===== src/rtl/clk_divider_prog.sv =====
// Programmable divided-clock / clock-enable generator with load/ack divisor handshake.
// Define CLKDIV_TICK_EN to add the one-cycle `tick` strobe at the start of each period.
module clk_divider_prog #(
    parameter int WIDTH       = 8,
    parameter int DEFAULT_DIV = 2
) (
    input  logic             clk,
    input  logic             reset,
    input  logic             en,
    input  logic [WIDTH-1:0] div_in,
    input  logic             div_load,
    output logic             div_ack,
    output logic             out_clk
`ifdef CLKDIV_TICK_EN
    ,
    output logic             tick
`endif
);

    localparam logic [WIDTH-1:0] DEF_DIV = WIDTH'(DEFAULT_DIV);

    // Divisors below 2 cannot form a high and a low phase, so they saturate to 2.
    function automatic logic [WIDTH-1:0] clamp_div(input logic [WIDTH-1:0] d);
        return (d < WIDTH'(2)) ? WIDTH'(2) : d;
    endfunction

    // One extra bit so that half(2^WIDTH-1) does not overflow.
    function automatic logic [WIDTH:0] half_div(input logic [WIDTH-1:0] d);
        return ({1'b0, d} + {{WIDTH{1'b0}}, 1'b1}) >> 1;
    endfunction

    logic [WIDTH-1:0] cnt, cnt_nxt;
    logic [WIDTH-1:0] div_reg, div_nxt;
    logic [WIDTH-1:0] pend_div, pend_div_nxt;
    logic             pend_vld, pend_vld_nxt;
    logic             out_nxt;
    logic             ack_nxt;
    logic             wrap;
    logic             have_new;
    logic [WIDTH-1:0] new_div;
    logic [WIDTH-1:0] load_val;

    assign wrap     = (cnt == div_reg - WIDTH'(1));
    assign load_val = clamp_div(div_in);
    assign have_new = div_load | pend_vld;
    // A load arriving on the apply edge bypasses the pending register.
    assign new_div  = div_load ? load_val : pend_div;

    always_comb begin
        cnt_nxt      = cnt;
        div_nxt      = div_reg;
        pend_div_nxt = div_load ? load_val : pend_div;
        pend_vld_nxt = pend_vld | div_load;
        out_nxt      = out_clk;
        ack_nxt      = 1'b0;
        if (en) begin
            if (wrap) begin
                cnt_nxt = '0;
                out_nxt = 1'b1;
                if (have_new) begin
                    div_nxt      = new_div;
                    pend_vld_nxt = 1'b0;
                    ack_nxt      = 1'b1;
                end
            end else begin
                cnt_nxt = cnt + WIDTH'(1);
                out_nxt = ({1'b0, cnt_nxt} < half_div(div_reg));
            end
        end else if (have_new) begin
            // Frozen divider: apply at once and restart a clean period.
            div_nxt      = new_div;
            pend_vld_nxt = 1'b0;
            cnt_nxt      = '0;
            out_nxt      = 1'b1;
            ack_nxt      = 1'b1;
        end
    end

    always_ff @(posedge clk or negedge reset) begin
        if (!reset) begin
            cnt      <= '0;
            div_reg  <= DEF_DIV;
            pend_div <= DEF_DIV;
            pend_vld <= 1'b0;
            out_clk  <= 1'b1;
            div_ack  <= 1'b0;
        end else begin
            cnt      <= cnt_nxt;
            div_reg  <= div_nxt;
            pend_div <= pend_div_nxt;
            pend_vld <= pend_vld_nxt;
            out_clk  <= out_nxt;
            div_ack  <= ack_nxt;
        end
    end

`ifdef CLKDIV_TICK_EN
    always_ff @(posedge clk or negedge reset) begin
        if (!reset) begin
            tick <= 1'b0;
        end else begin
            tick <= en & wrap;
        end
    end
`endif

endmodule


===== config.mk =====
export PLATFORM = ihp-sg13g2
export DESIGN_NAME = clk_divider_prog
export DESIGN_NICKNAME = d
export VERILOG_FILES = /design/src/rtl/clk_divider_prog.sv
export SDC_FILE = /design/constraint.sdc
export NUM_CORES = 1
export LEC_CHECK = 0
export BUFFER_PORTS_ARGS = -buffer_cell sg13g2_buf_2
export CORE_ASPECT_RATIO = 1.2
export CORE_MARGIN = 20
export CORE_UTILIZATION = 50
export CTS_BUF_LIST = sg13g2_buf_8
export CTS_CLUSTER_SIZE = 8
export DETAILED_ROUTE_END_ITERATION = 7
export GPL_TIMING_DRIVEN = 0
export HOLD_SLACK_MARGIN = 0.15
export PLACE_DENSITY = 0.81
export SYNTH_ARGS = -nofsm -noshare
export SYNTH_HDL_FRONTEND = slang
export SYNTH_SLANG_ARGS = --single-unit

===== constraint.sdc =====
create_clock -name clk -period 1.4 [get_ports clk]
set_input_delay 0 -clock clk [delete_from_list [all_inputs] [get_ports clk]]
set_output_delay 0 -clock clk [all_outputs]
set_load 0.03 [all_outputs]

; Yosys cells after proc, flatten, opt, wreduce, memory -nomap -nowiden
; Index checks and enable logic that the tools add are counted.
[word_totals]
elab_cells = 31
input_bits = 12
out_inout_bits = 2
memories = 0
regBits = 27
ram_bits = 0
latch_bits = 0
mem_bits_ro = 0
[op_classes]
muxes = 16
multipliers = 0
div = 0
bitwise = 1
reduce_logical = 1
n_eq_ne = 2
n_addsub = 3
n_lt_le_gt_ge = 2
shift = 0
[ops]
columns = cell, count
row1 = $mux 8, 8
row2 = $add 8x1->9 const B, 1
row3 = $add 8x1->8 const B, 1
row4 = $eq 8x8->1, 1
row5 = $lt 8x2->1 const B, 1
row6 = $lt 8x8->1, 1
row7 = $mux 1, 8
row8 = $sub 8x1->8 const B, 1
row9 = $ne 2x1->1 const B, 1
row10 = $reduce_bool 2->1, 1
row11 = $or 1x1->1, 1

; Longest topological paths before layout
; Gate-level depths: netlist (run 1).
[depth]
depth_word = 6
ltp_mapped = 9
ltp_nobuf = 7

; Worst setup path after synthesis (run 1)
; Ideal clock, no wire load.
[synth_path]
kind = reg-to-reg
start = register div_reg[0]
end = register div_reg[0]
required_time_ns = 1.278
path_buffers = 1
arrival_time_ns = 1.297
setup_ns = 0.122
period_less_slack_ns = 1.419
setup_slack_ns = -0.019
stages_incl_launch_ff = 9
path_cell_list = dfrbpq_1 -> nand2b_1 -> or4_1 -> mux2_1 -> nand3_1 -> o21ai_1 -> and2_1 -> buf_8 -> mux2_1
[synth_via]
elab_chain_cells = 3
elab_cells_between_ends = 6
classes_between = 1 x add/sub / 2 x eq/ne / 3 x mux
[synth_lines]
columns = element, line_no
row1 = "start, declared", 33  ; logic [WIDTH-1:0] div_reg, div_nxt;
row2 = "start signal, assigned", 89  ; div_reg <= div_nxt;
row3 = $sub 8x1->8 or $mux 8 (tied branches), -
row4 = $eq 8x8->1 or $mux 8 (tied branches), -
row5 = $ne 2x1->1 (no source line) or $mux 8 (tied branches), -
; Several ways; a longest one is shown, not always the timed one. The select of a mux whose other input is x is not followed.
; A chain may end at the register's enable or synchronous reset.

; Worst setup path in the final report (run 1)
[layout_path]
start = register div_reg[4]
end = register cnt[1]
[layout_via]
elab_chain_cells = 4
[layout_lines]
columns = element, line_no
row1 = $sub 8x1->8, 43  ; assign wrap = (cnt == div_reg - WIDTH'(1));
row2 = $eq 8x8->1, 43
row3 = $mux 8, 57  ; if (wrap) begin
row4 = $mux 8, 56  ; if (en) begin
row5 = "end signal, assigned", 88  ; cnt <= cnt_nxt;
row6 = "end, declared", 32  ; logic [WIDTH-1:0] cnt, cnt_nxt;
; No other way between the ends.

==> results.sh, run 1 <==
export IMPL_status="finished, violations left"
export IMPL_violations="setup timing"
export IMPL_grt_overflow_total=0
export IMPL_fin_setup_tns_ns=-0.659
export IMPL_drtIter0Drc=92
export IMPL_ir_worst_vdd_uv=7130
export IMPL_cts_made_buffers=5
export IMPL_start_util_pct=52.5
export IMPL_routed_wl_metal3_um=2320
export IMPL_seq_area_um2=1340
export IMPL_r2r_start="div_reg[4]"
export IMPL_drv_cap=0
export IMPL_p_per_area_nw_per_um2=544
export IMPL_core_um2=5950
export IMPL_final_nets=280
export IMPL_holdPathStages=4
export IMPL_grt_pass1_vias=1493
export IMPL_htree_levels=2
export IMPL_synth_area_mux_share_pct=9.88
export IMPL_timing_final_hold_violations=0
export IMPL_synth_area_um2=3120
export IMPL_io_pin_count=14
export IMPL_antennaDiodeCount=0
export IMPL_critPathKind="flip-flop to flip-flop"
export IMPL_track_usage_pct=6.12
export IMPL_crit_fanout=8
export IMPL_fin_crit_ns=1.48
export IMPL_setup_slack_ns=-0.0847
export IMPL_netlist_top_cells_area="dfrbpq_1, mux2_1, o21ai_1"
export IMPL_cp_required_ns=1.43
export IMPL_ctsLongestPathBuffers=2
export IMPL_preCtsSetupSlack_ns=-0.498
export IMPL_nWellTaps=0
export IMPL_fp_dieH_um=127
export IMPL_tritoncts="built"
export IMPL_maxSlewViolCount=0
export IMPL_cts_clk_slew_worst_paths_ns=0.03
export IMPL_setup_worst_path_start_class="flip-flop"
export IMPL_drcViolationCount=0
export IMPL_wl_metal4_um=439
export IMPL_wirelength_um=6250
export IMPL_drv_fanout=0
export IMPL_dieArea_um2=14200
export IMPL_ys_warn_count=1
export IMPL_grt_pass1_wl_um=9640
export IMPL_tightest_slew_ns=0.347
export IMPL_wirelength_metal2_um=3500
export IMPL_r2r_slack_ns=-0.08
export IMPL_synth_seq_cells=27
export IMPL_vias=1693
export IMPL_die_x_um=112
export IMPL_r2r_end="cnt[1]"
export IMPL_avgRoutedWirePerCell_um=23.2
export IMPL_cts_root_buf="buf_8"
export IMPL_rsz0062_at_grt="yes"
export IMPL_setup_viol=16
export IMPL_via_per_inst=6.29
export IMPL_drive_above_1_share_pct=21.6
export IMPL_slew_headroom_pct=86.1
export IMPL_fill_cells=274
export IMPL_synth_top_area_share_pct=42.4
export IMPL_power_mw=2.20
export IMPL_grt_max_degree=9
export IMPL_clk_latency_ns=0.15
export IMPL_hpwl_um=4050
export IMPL_antenna_found_initial=0
export IMPL_seq_area_frac_synth_pct=42.4
export IMPL_synth_xor_area_share_pct=6.51
export IMPL_reg2reg_depth=10
export IMPL_max_freq_ghz=0.674
export IMPL_critical_path_arrival_ns=1.52
export IMPL_ant_nets=0
export IMPL_holdWs_ns=0.191
export IMPL_dp_cells=218
export IMPL_area_growth_pct=29.8
export IMPL_fin_crit_sh_pct=106
export IMPL_synthSimpleGateAreaFrac_pct=21.7
export IMPL_multiInputGateArea_um2=1630
export IMPL_yosys_cell_types_count=30
export IMPL_skew_ns=0.00260
export IMPL_synth_compound_area_share_pct=12.9
export IMPL_hold_end="cnt[5]"
export IMPL_syn_avg_cell_area_um2=16.2
export IMPL_firstDrtPassIters=4
export IMPL_min_path_type="primary input to flip-flop"
export IMPL_synth_comb_area_leader="simple AND/OR/NAND/NOR gates"
export IMPL_clock_sinks=27
export IMPL_fin_cells=269
export IMPL_synth_fp_nets=205
export IMPL_min_delay_start="en"
export IMPL_endpoint_kind="flip-flop"
export IMPL_row_count=22
export IMPL_leakage_nw=153
export IMPL_portBuffers=13
export IMPL_yosysTopAreaCell="dfrbpq_1"
export IMPL_synthCells=193
export IMPL_finalWeightedCongestion=0.493
critical path, cell delays in order (launching register included):
cell      delay, ns
dfrbpq_2       0.20
buf_8          0.09
or4_1          0.21
mux2_1         0.14
nand3_1        0.11
o21ai_1        0.16
buf_2          0.13
buf_8          0.08
buf_16         0.07
o21ai_1        0.06
a21o_1         0.12
cell usage in the layout (no fill, tap or decap), types with 4 or more instances in the layout:
cell / count
buf_1: 35
o21ai_1: 21
buf_2: 21
inv_1: 17
mux2_1: 17
dfrbpq_1: 16
buf_8: 14
nand2_1: 13
nor2_1: 12
dfrbpq_2: 11
xnor2_1: 9
dlygate4sd3_1: 9
nor3_1: 8
a21oi_1: 7
nor2b_1: 6
nand2b_1: 5
xor2_1: 5
a21o_1: 5
nand3_1: 4
what timing repair did:
item / CTS / global route
gates resized for setup: 32 / 16
pin swaps: 16 / 20
hold buffers: 9 / 0
setup endpoints to repair: 19 / 19
setup buffers: 28 / 17
endpoints found under the hold margin: 12 / 0
stage by stage:
step	util (%)	area (um^2)
after detailed placement	56.0	3330
after floorplan	-	3130
final	68.1	4050
after global routing	68.1	4050
after global placement	54.5	3240
after CTS	65.8	3910
worst max-delay path by stage:
| stage | startpoint | depth (start not counted) | slack [ns] | endpoint |
|---|---|---|---|---|
| 4_1_cts | div_reg[0] | 12 | -0.08 | cnt[6] |
| 2_1_floorplan | div_reg[0] | 8 | 0.007 | div_reg[2] |
| 6_report | div_reg[4] | 10 | -0.08 | cnt[1] |
| 3_3_place_gp | div_reg[0] | 8 | -0.15 | div_reg[1] |
| 5_1_grt | cnt[1] | 12 | -0.16 | cnt[1] |
| 3_5_place_dp | div_reg[0] | 10 | -0.50 | div_reg[7] |
cells in the mapped netlist, drive strengths merged:
cell / instances
nor2b: 8
nand2: 13
dfrbpq: 27
nand4: 1
a21oi: 8
xor2: 5
inv: 14
and2: 4
nand3: 4
nand3b: 2
a221oi: 3
xnor2: 9
buf: 8
mux2: 17
nor3: 9
nand2b: 5
and4: 1
or3: 1
o21ai: 21
a22oi: 3
or4: 3
nor2: 13
nor4: 6
a21o: 5
or2: 3
area by class of cell:
type	count	area share, %
flip-flops and latches	27	33.1
inverters	14	1.88
plain buffers	6	2.73
multi-input cells	144	40.3
repair buffers	70	18.6
clock buffers	5	2.91
clock inverters	3	0.403
logic make-up after synthesis:
family | after synthesis
flip-flops | 27
XOR/XNOR | 14
buffers and inverters | 22
AND/OR/NAND/NOR | 73
multiplexers | 17
AO/OA/AOI/OAI | 40
metal layers:
metal   track usage (%)  share of wire, %  vias to the layer above
Metal4                0               7.0                        0
Metal3             7.89                37                       84
Metal1                -                 -                      848
Metal5                0                 0                        -
Metal2             18.0                56                      761
where the power goes:
group	internal (mW)	switching [mW]
logic	0.289	0.236
clock network	0.271	0.194
registers	1.16	0.0571
total	1.72	0.488
(Power assumes the default switching activity.)
==> run 2: changes to the inputs <==
CELL_PAD_IN_SITES_DETAIL_PLACEMENT = 0   (was unset)
CELL_PAD_IN_SITES_GLOBAL_PLACEMENT = 1   (was unset)
CORE_UTILIZATION = 45   (was 50)
PLACE_DENSITY = unset   (was 0.81)
PLACE_DENSITY_LB_ADDON = 0.2   (was unset)
SETUP_SLACK_MARGIN = 0.05   (was unset)
==> run 2 against run 1 <==
Effect of this change:
- the run still ends with setup timing unresolved
- sequential power about the same
- final cell count decreased by 1.1%
- worst setup slack got worse by 0.085 ns
- hold slack improved by 0.0014 ns
- sequential share of layout area decreased by 1.4 points
- combinational power increased by 7.6%
- sequential cell count unchanged
==> results.sh, run 2 (synthesis results as in run 1) <==
export IMPL_preCtsSetupSlack_ns=-0.494
export IMPL_drcViolationCount=0
export IMPL_dpl_instance_area_um2=3330
export IMPL_post_route_util_pct=64.0
export IMPL_clock_sinks=27
export IMPL_crit_buf_inv=4
export IMPL_avgRoutedWirePerCell_um=22.6
export IMPL_final_area_um2=4220
export IMPL_final_common_cell="buf_1"
export IMPL_cts_root_buf="buf_8"
export IMPL_tightest_slew_ns=0.355
export IMPL_crit_fanout=8
export IMPL_antenna_found_initial=0
export IMPL_min_delay_start="en"
export IMPL_finalWeightedCongestion=0.493
export IMPL_drv_cap=0
export IMPL_io_pin_count=14
export IMPL_cp_required_ns=1.43
export IMPL_setup_viol=18
export IMPL_cts_made_buffers=5
export IMPL_fin_cells=266
export IMPL_via_per_inst=6.04
export IMPL_skew_ns=0.00215
export IMPL_path_delay_family="simple AND/OR/NAND/NOR gates"
export IMPL_ant_nets=0
export IMPL_fin_crit_ns=1.57
export IMPL_p_per_area_nw_per_um2=532
export IMPL_dp_cells=218
export IMPL_slowest_delay_ns=0.21
export IMPL_maxSlewViolCount=0
export IMPL_rsz0062_at_grt="yes"
export IMPL_fin_setup_tns_ns=-2.05
export IMPL_grt_pass1_vias=1557
export IMPL_min_path_type="primary input to flip-flop"
export IMPL_clk_latency_ns=0.14
export IMPL_setup_worst_path_start_class="flip-flop"
export IMPL_fin_crit_sh_pct=112
export IMPL_status="finished, violations left"
export IMPL_firstDrtPassIters=4
export IMPL_area_growth_pct=35.0
export IMPL_ctsLongestPathBuffers=2
export IMPL_track_usage_pct=5.24
export IMPL_leakage_nw=185
export IMPL_fill_cells=316
export IMPL_endpoint_kind="flip-flop"
export IMPL_tritoncts="built"
export IMPL_cts_clk_slew_worst_paths_ns=0.03
export IMPL_die_x_um=116
export IMPL_nWellTaps=0
export IMPL_fp_dieH_um=131
export IMPL_row_count=23
export IMPL_violations="setup timing"
export IMPL_portBuffers=13
export IMPL_slew_headroom_pct=85.8
export IMPL_cp_cell_sequence="buf_8 -> buf_16 -> or4_1 -> mux2_1 -> nand3_1 -> o21ai_1 -> and2_1 -> buf_8 -> buf_16 -> mux2_1"
export IMPL_ir_worst_vdd_uv=7780
export IMPL_vias=1607
export IMPL_critical_path_arrival_ns=1.60
export IMPL_grt_max_degree=9
export IMPL_slowest_stage="or4_1"
export IMPL_critPathKind="flip-flop to flip-flop"
export IMPL_layout_common_cells="buf_1, o21ai_1, dfrbpq_1"
export IMPL_wirelength_um=6010
export IMPL_hpwl_um=4160
export IMPL_setup_slack_ns=-0.169
export IMPL_holdWs_ns=0.193
export IMPL_r2r_start="div_reg[4]"
export IMPL_grt_overflow_total=0
export IMPL_timing_final_hold_violations=0
export IMPL_setup_worst_path_start="div_reg[4]"
export IMPL_power_mw=2.24
export IMPL_htree_levels=2
export IMPL_start_util_pct=47.4
export IMPL_core_um2=6590
export IMPL_antennaDiodeCount=0
export IMPL_drv_fanout=0
export IMPL_grt_pass1_wl_um=9060
export IMPL_max_freq_ghz=0.637
export IMPL_drive_above_1_share_pct=22.6
export IMPL_dieArea_um2=15200
export IMPL_final_nets=277
export IMPL_drtIter0Drc=118
run 2: changes by cell type in the layout (fill, tap and decap cells not counted), moves of 3 or more:
cell	before	now
buf_2	21	14
buf_16	1	4
buf_4	1	4
buf_8	14	17
buf_1	35	30
run 2: layout make-up:
type / instances / area (um^2) / share of cell area (%)
sequential: 27 / 1340 / 31.8
inverter: 14 / 76.2 / 1.81
buffer: 8 / 149 / 3.53
timing repair buffer: 65 / 865 / 20.5
multi-input combinational: 144 / 1650 / 39.2
clock buffer: 5 / 118 / 2.80
clock inverter: 3 / 16.3 / 0.387
run 2: what timing repair did:
item | CTS | global route
setup buffers | 16 | 20
hold endpoints to repair | 11 | 0
setup endpoints to repair | 19 | 19
pin swaps | 8 | 24
hold buffers | 9 | 0
gates resized for setup | 22 | 27
run 2: worst paths after layout:
path                                to  depth (start not counted)  slack (ns)
hold reg to reg            pend_div[0]                          2        0.30
setup / recovery            div_reg[7]                         10       -0.17
hold / removal                  cnt[3]                          4        0.19
setup reg to reg            div_reg[7]                         10       -0.17
max in group asynchronous   div_reg[5]                          3        0.81
min in group asynchronous       cnt[3]                          2        0.23
run 2: metal layers:
| layer | wire [um] | GRT usage (%) |
|---|---|---|
| Metal3 | 2430 | 7.93 |
| Metal4 | 140 | 0 |
| Metal5 | 0 | 0 |
| Metal2 | 3440 | 13.8 |
run 2: report_power, final:
part	switching (mW)	total (mW)	internal (mW)
Clock	0.195	0.466	0.271
Combinational	0.231	0.566	0.335
Sequential	0.0552	1.21	1.15
Total	0.481	2.24	1.76
run 2: worst min-delay path: stages:
cell and delay, ns:
buf_2 0.07, nor2_1 0.13, nand2_1 0.07, o21ai_1 0.04
==> run 3: changes to the inputs <==
BUFFER_PORTS_ARGS = unset   (was -buffer_cell sg13g2_buf_2)
CORE_UTILIZATION = 47   (was 45)
DONT_BUFFER_PORTS = 1   (was unset)
==> run 3 against run 2 <==
Effect of this change:
- the run still ends with setup timing unresolved
- final area down 5.2%
- global-route usage up 0.65 points
- critical path depth unchanged
- sequential power about the same
- highest routed layer unchanged
- critical path type unchanged
- die area down 2.9%
- final cell count down 6.4%
==> results.sh, run 3 (synthesis results as in run 1) <==
export IMPL_cts_root_buf="buf_8"
export IMPL_ctsLongestPathBuffers=2
export IMPL_dpl_instance_area_um2=3190
export IMPL_grt_pass1_vias=1524
export IMPL_setup_viol=18
export IMPL_violations="setup timing"
export IMPL_setup_worst_path_start="div_reg[0]"
export IMPL_power_mw=2.17
export IMPL_preCtsSetupSlack_ns=-0.478
export IMPL_area_growth_pct=27.9
export IMPL_track_usage_pct=5.89
export IMPL_routed_wl_metal3_um=2320
export IMPL_tightest_slew_ns=0.393
export IMPL_cts_made_buffers=5
export IMPL_skew_ns=0.00257
export IMPL_row_count=22
export IMPL_dp_cells=201
export IMPL_p_per_area_nw_per_um2=544
export IMPL_leakage_nw=166
export IMPL_cts_clk_slew_worst_paths_ns=0.03
export IMPL_fin_crit_sh_pct=113
export IMPL_nWellTaps=0
export IMPL_firstDrtPassIters=4
export IMPL_fin_crit_ns=1.58
export IMPL_via_per_inst=6.15
export IMPL_dieArea_um2=14800
export IMPL_r2r_start="div_reg[0]"
export IMPL_wl_metal4_um=243
export IMPL_r2r_slack_ns=-0.18
export IMPL_slew_headroom_pct=84.3
export IMPL_drv_cap=0
export IMPL_htree_levels=2
export IMPL_ant_nets=0
export IMPL_setup_slack_ns=-0.177
export IMPL_timing_final_hold_violations=0
export IMPL_layout_common_cells="dfrbpq_1, o21ai_1, buf_1"
export IMPL_clock_sinks=27
export IMPL_final_area_um2=4000
export IMPL_wirelength_um=5990
export IMPL_drv_fanout=0
export IMPL_grt_overflow_total=0
export IMPL_endpoint_kind="flip-flop"
export IMPL_fin_setup_tns_ns=-2.56
export IMPL_grt_max_degree=28
export IMPL_drcViolationCount=0
export IMPL_clk_latency_ns=0.14
export IMPL_start_util_pct=50.8
export IMPL_ir_worst_vdd_uv=6600
export IMPL_grt_pass1_wl_um=9500
export IMPL_setup_worst_path_start_class="flip-flop"
export IMPL_fp_dieH_um=129
export IMPL_avgRoutedWirePerCell_um=24.0
export IMPL_rsz0062_at_grt="yes"
export IMPL_status="finished, violations left"
export IMPL_antenna_found_initial=0
export IMPL_hpwl_um=3830
export IMPL_max_freq_ghz=0.634
export IMPL_vias=1531
export IMPL_die_x_um=114
export IMPL_crit_fanout=8
export IMPL_drtIter0Drc=112
export IMPL_min_delay_start="div_load"
export IMPL_finalWeightedCongestion=0.503
export IMPL_final_nets=260
export IMPL_fin_cells=249
export IMPL_critical_path_arrival_ns=1.60
export IMPL_critPathKind="flip-flop to flip-flop"
export IMPL_cp_required_ns=1.43
export IMPL_final_common_cell="dfrbpq_1"
export IMPL_io_pin_count=14
export IMPL_maxSlewViolCount=0
export IMPL_wirelength_metal2_um=3430
export IMPL_min_path_type="primary input to flip-flop"
export IMPL_drive_above_1_share_pct=15.7
export IMPL_tritoncts="built"
export IMPL_portBuffers=0
export IMPL_antennaDiodeCount=0
export IMPL_core_um2=6150
## run 3: final timing paths
check | endpoint | cells past startpoint
hold reg to reg | pend_div[0] | 2
setup / recovery | div_reg[0] | 10
max in group asynchronous | div_reg[4] | 3
min in group asynchronous | pend_div[3] | 2
setup reg to reg | div_reg[0] | 10
hold / removal | div_reg[7] | 3
## run 3: metrics by stage
stage / utilization (%) / hold WS (ns)
2_1_floorplan: - / 0.0970
3_3_place_gp: 50.9 / 0.106
3_5_place_dp: 51.9 / 0.108
4_1_cts: 63.7 / 0.210
5_1_grt: 65.0 / 0.242
6_report: 65.0 / 0.228
## run 3: cell type report
type	instances	area [um^2]
buffer	8	140
clock buffer	5	118
clock inverter	3	16.3
fill	303	2150
inverter	14	76.2
multi-input combinational	144	1630
sequential	27	1330
timing repair buffer	48	682
## run 3: where the power goes
part | switching (mW) | internal (mW)
sequential | 0.0597 | 1.15
combinational | 0.212 | 0.283
clock | 0.198 | 0.271
total | 0.470 | 1.70
## run 3: layer usage
metal   share of wire (%)  vias to the layer above  track usage [%]
Metal1                  -                      804                -
Metal3                 39                       47             8.00
Metal5                  0                        -                0
Metal4                4.1                        0                0
Metal2                 57                      680             16.6
## run 3: what timing repair did
| action | 4_1_cts | 5_1_grt |
|---|---|---|
| hold endpoints to repair | 51 | 0 |
| pin swaps | 17 | 6 |
| resized for setup | 26 | 5 |
| setup endpoints to repair | 19 | 19 |
| hold buffers | 15 | 0 |
| setup buffers | 21 | 2 |
## run 3: critical path, stage by stage (launching register included)
cell and delay [ns]:
dfrbpq_2 0.19, buf_8 0.07, nand2b_1 0.10, or4_1 0.23, mux2_1 0.14, nand3_1 0.13, o21ai_1 0.15, and2_1 0.14
buf_8 0.08, buf_16 0.07, mux2_1 0.15
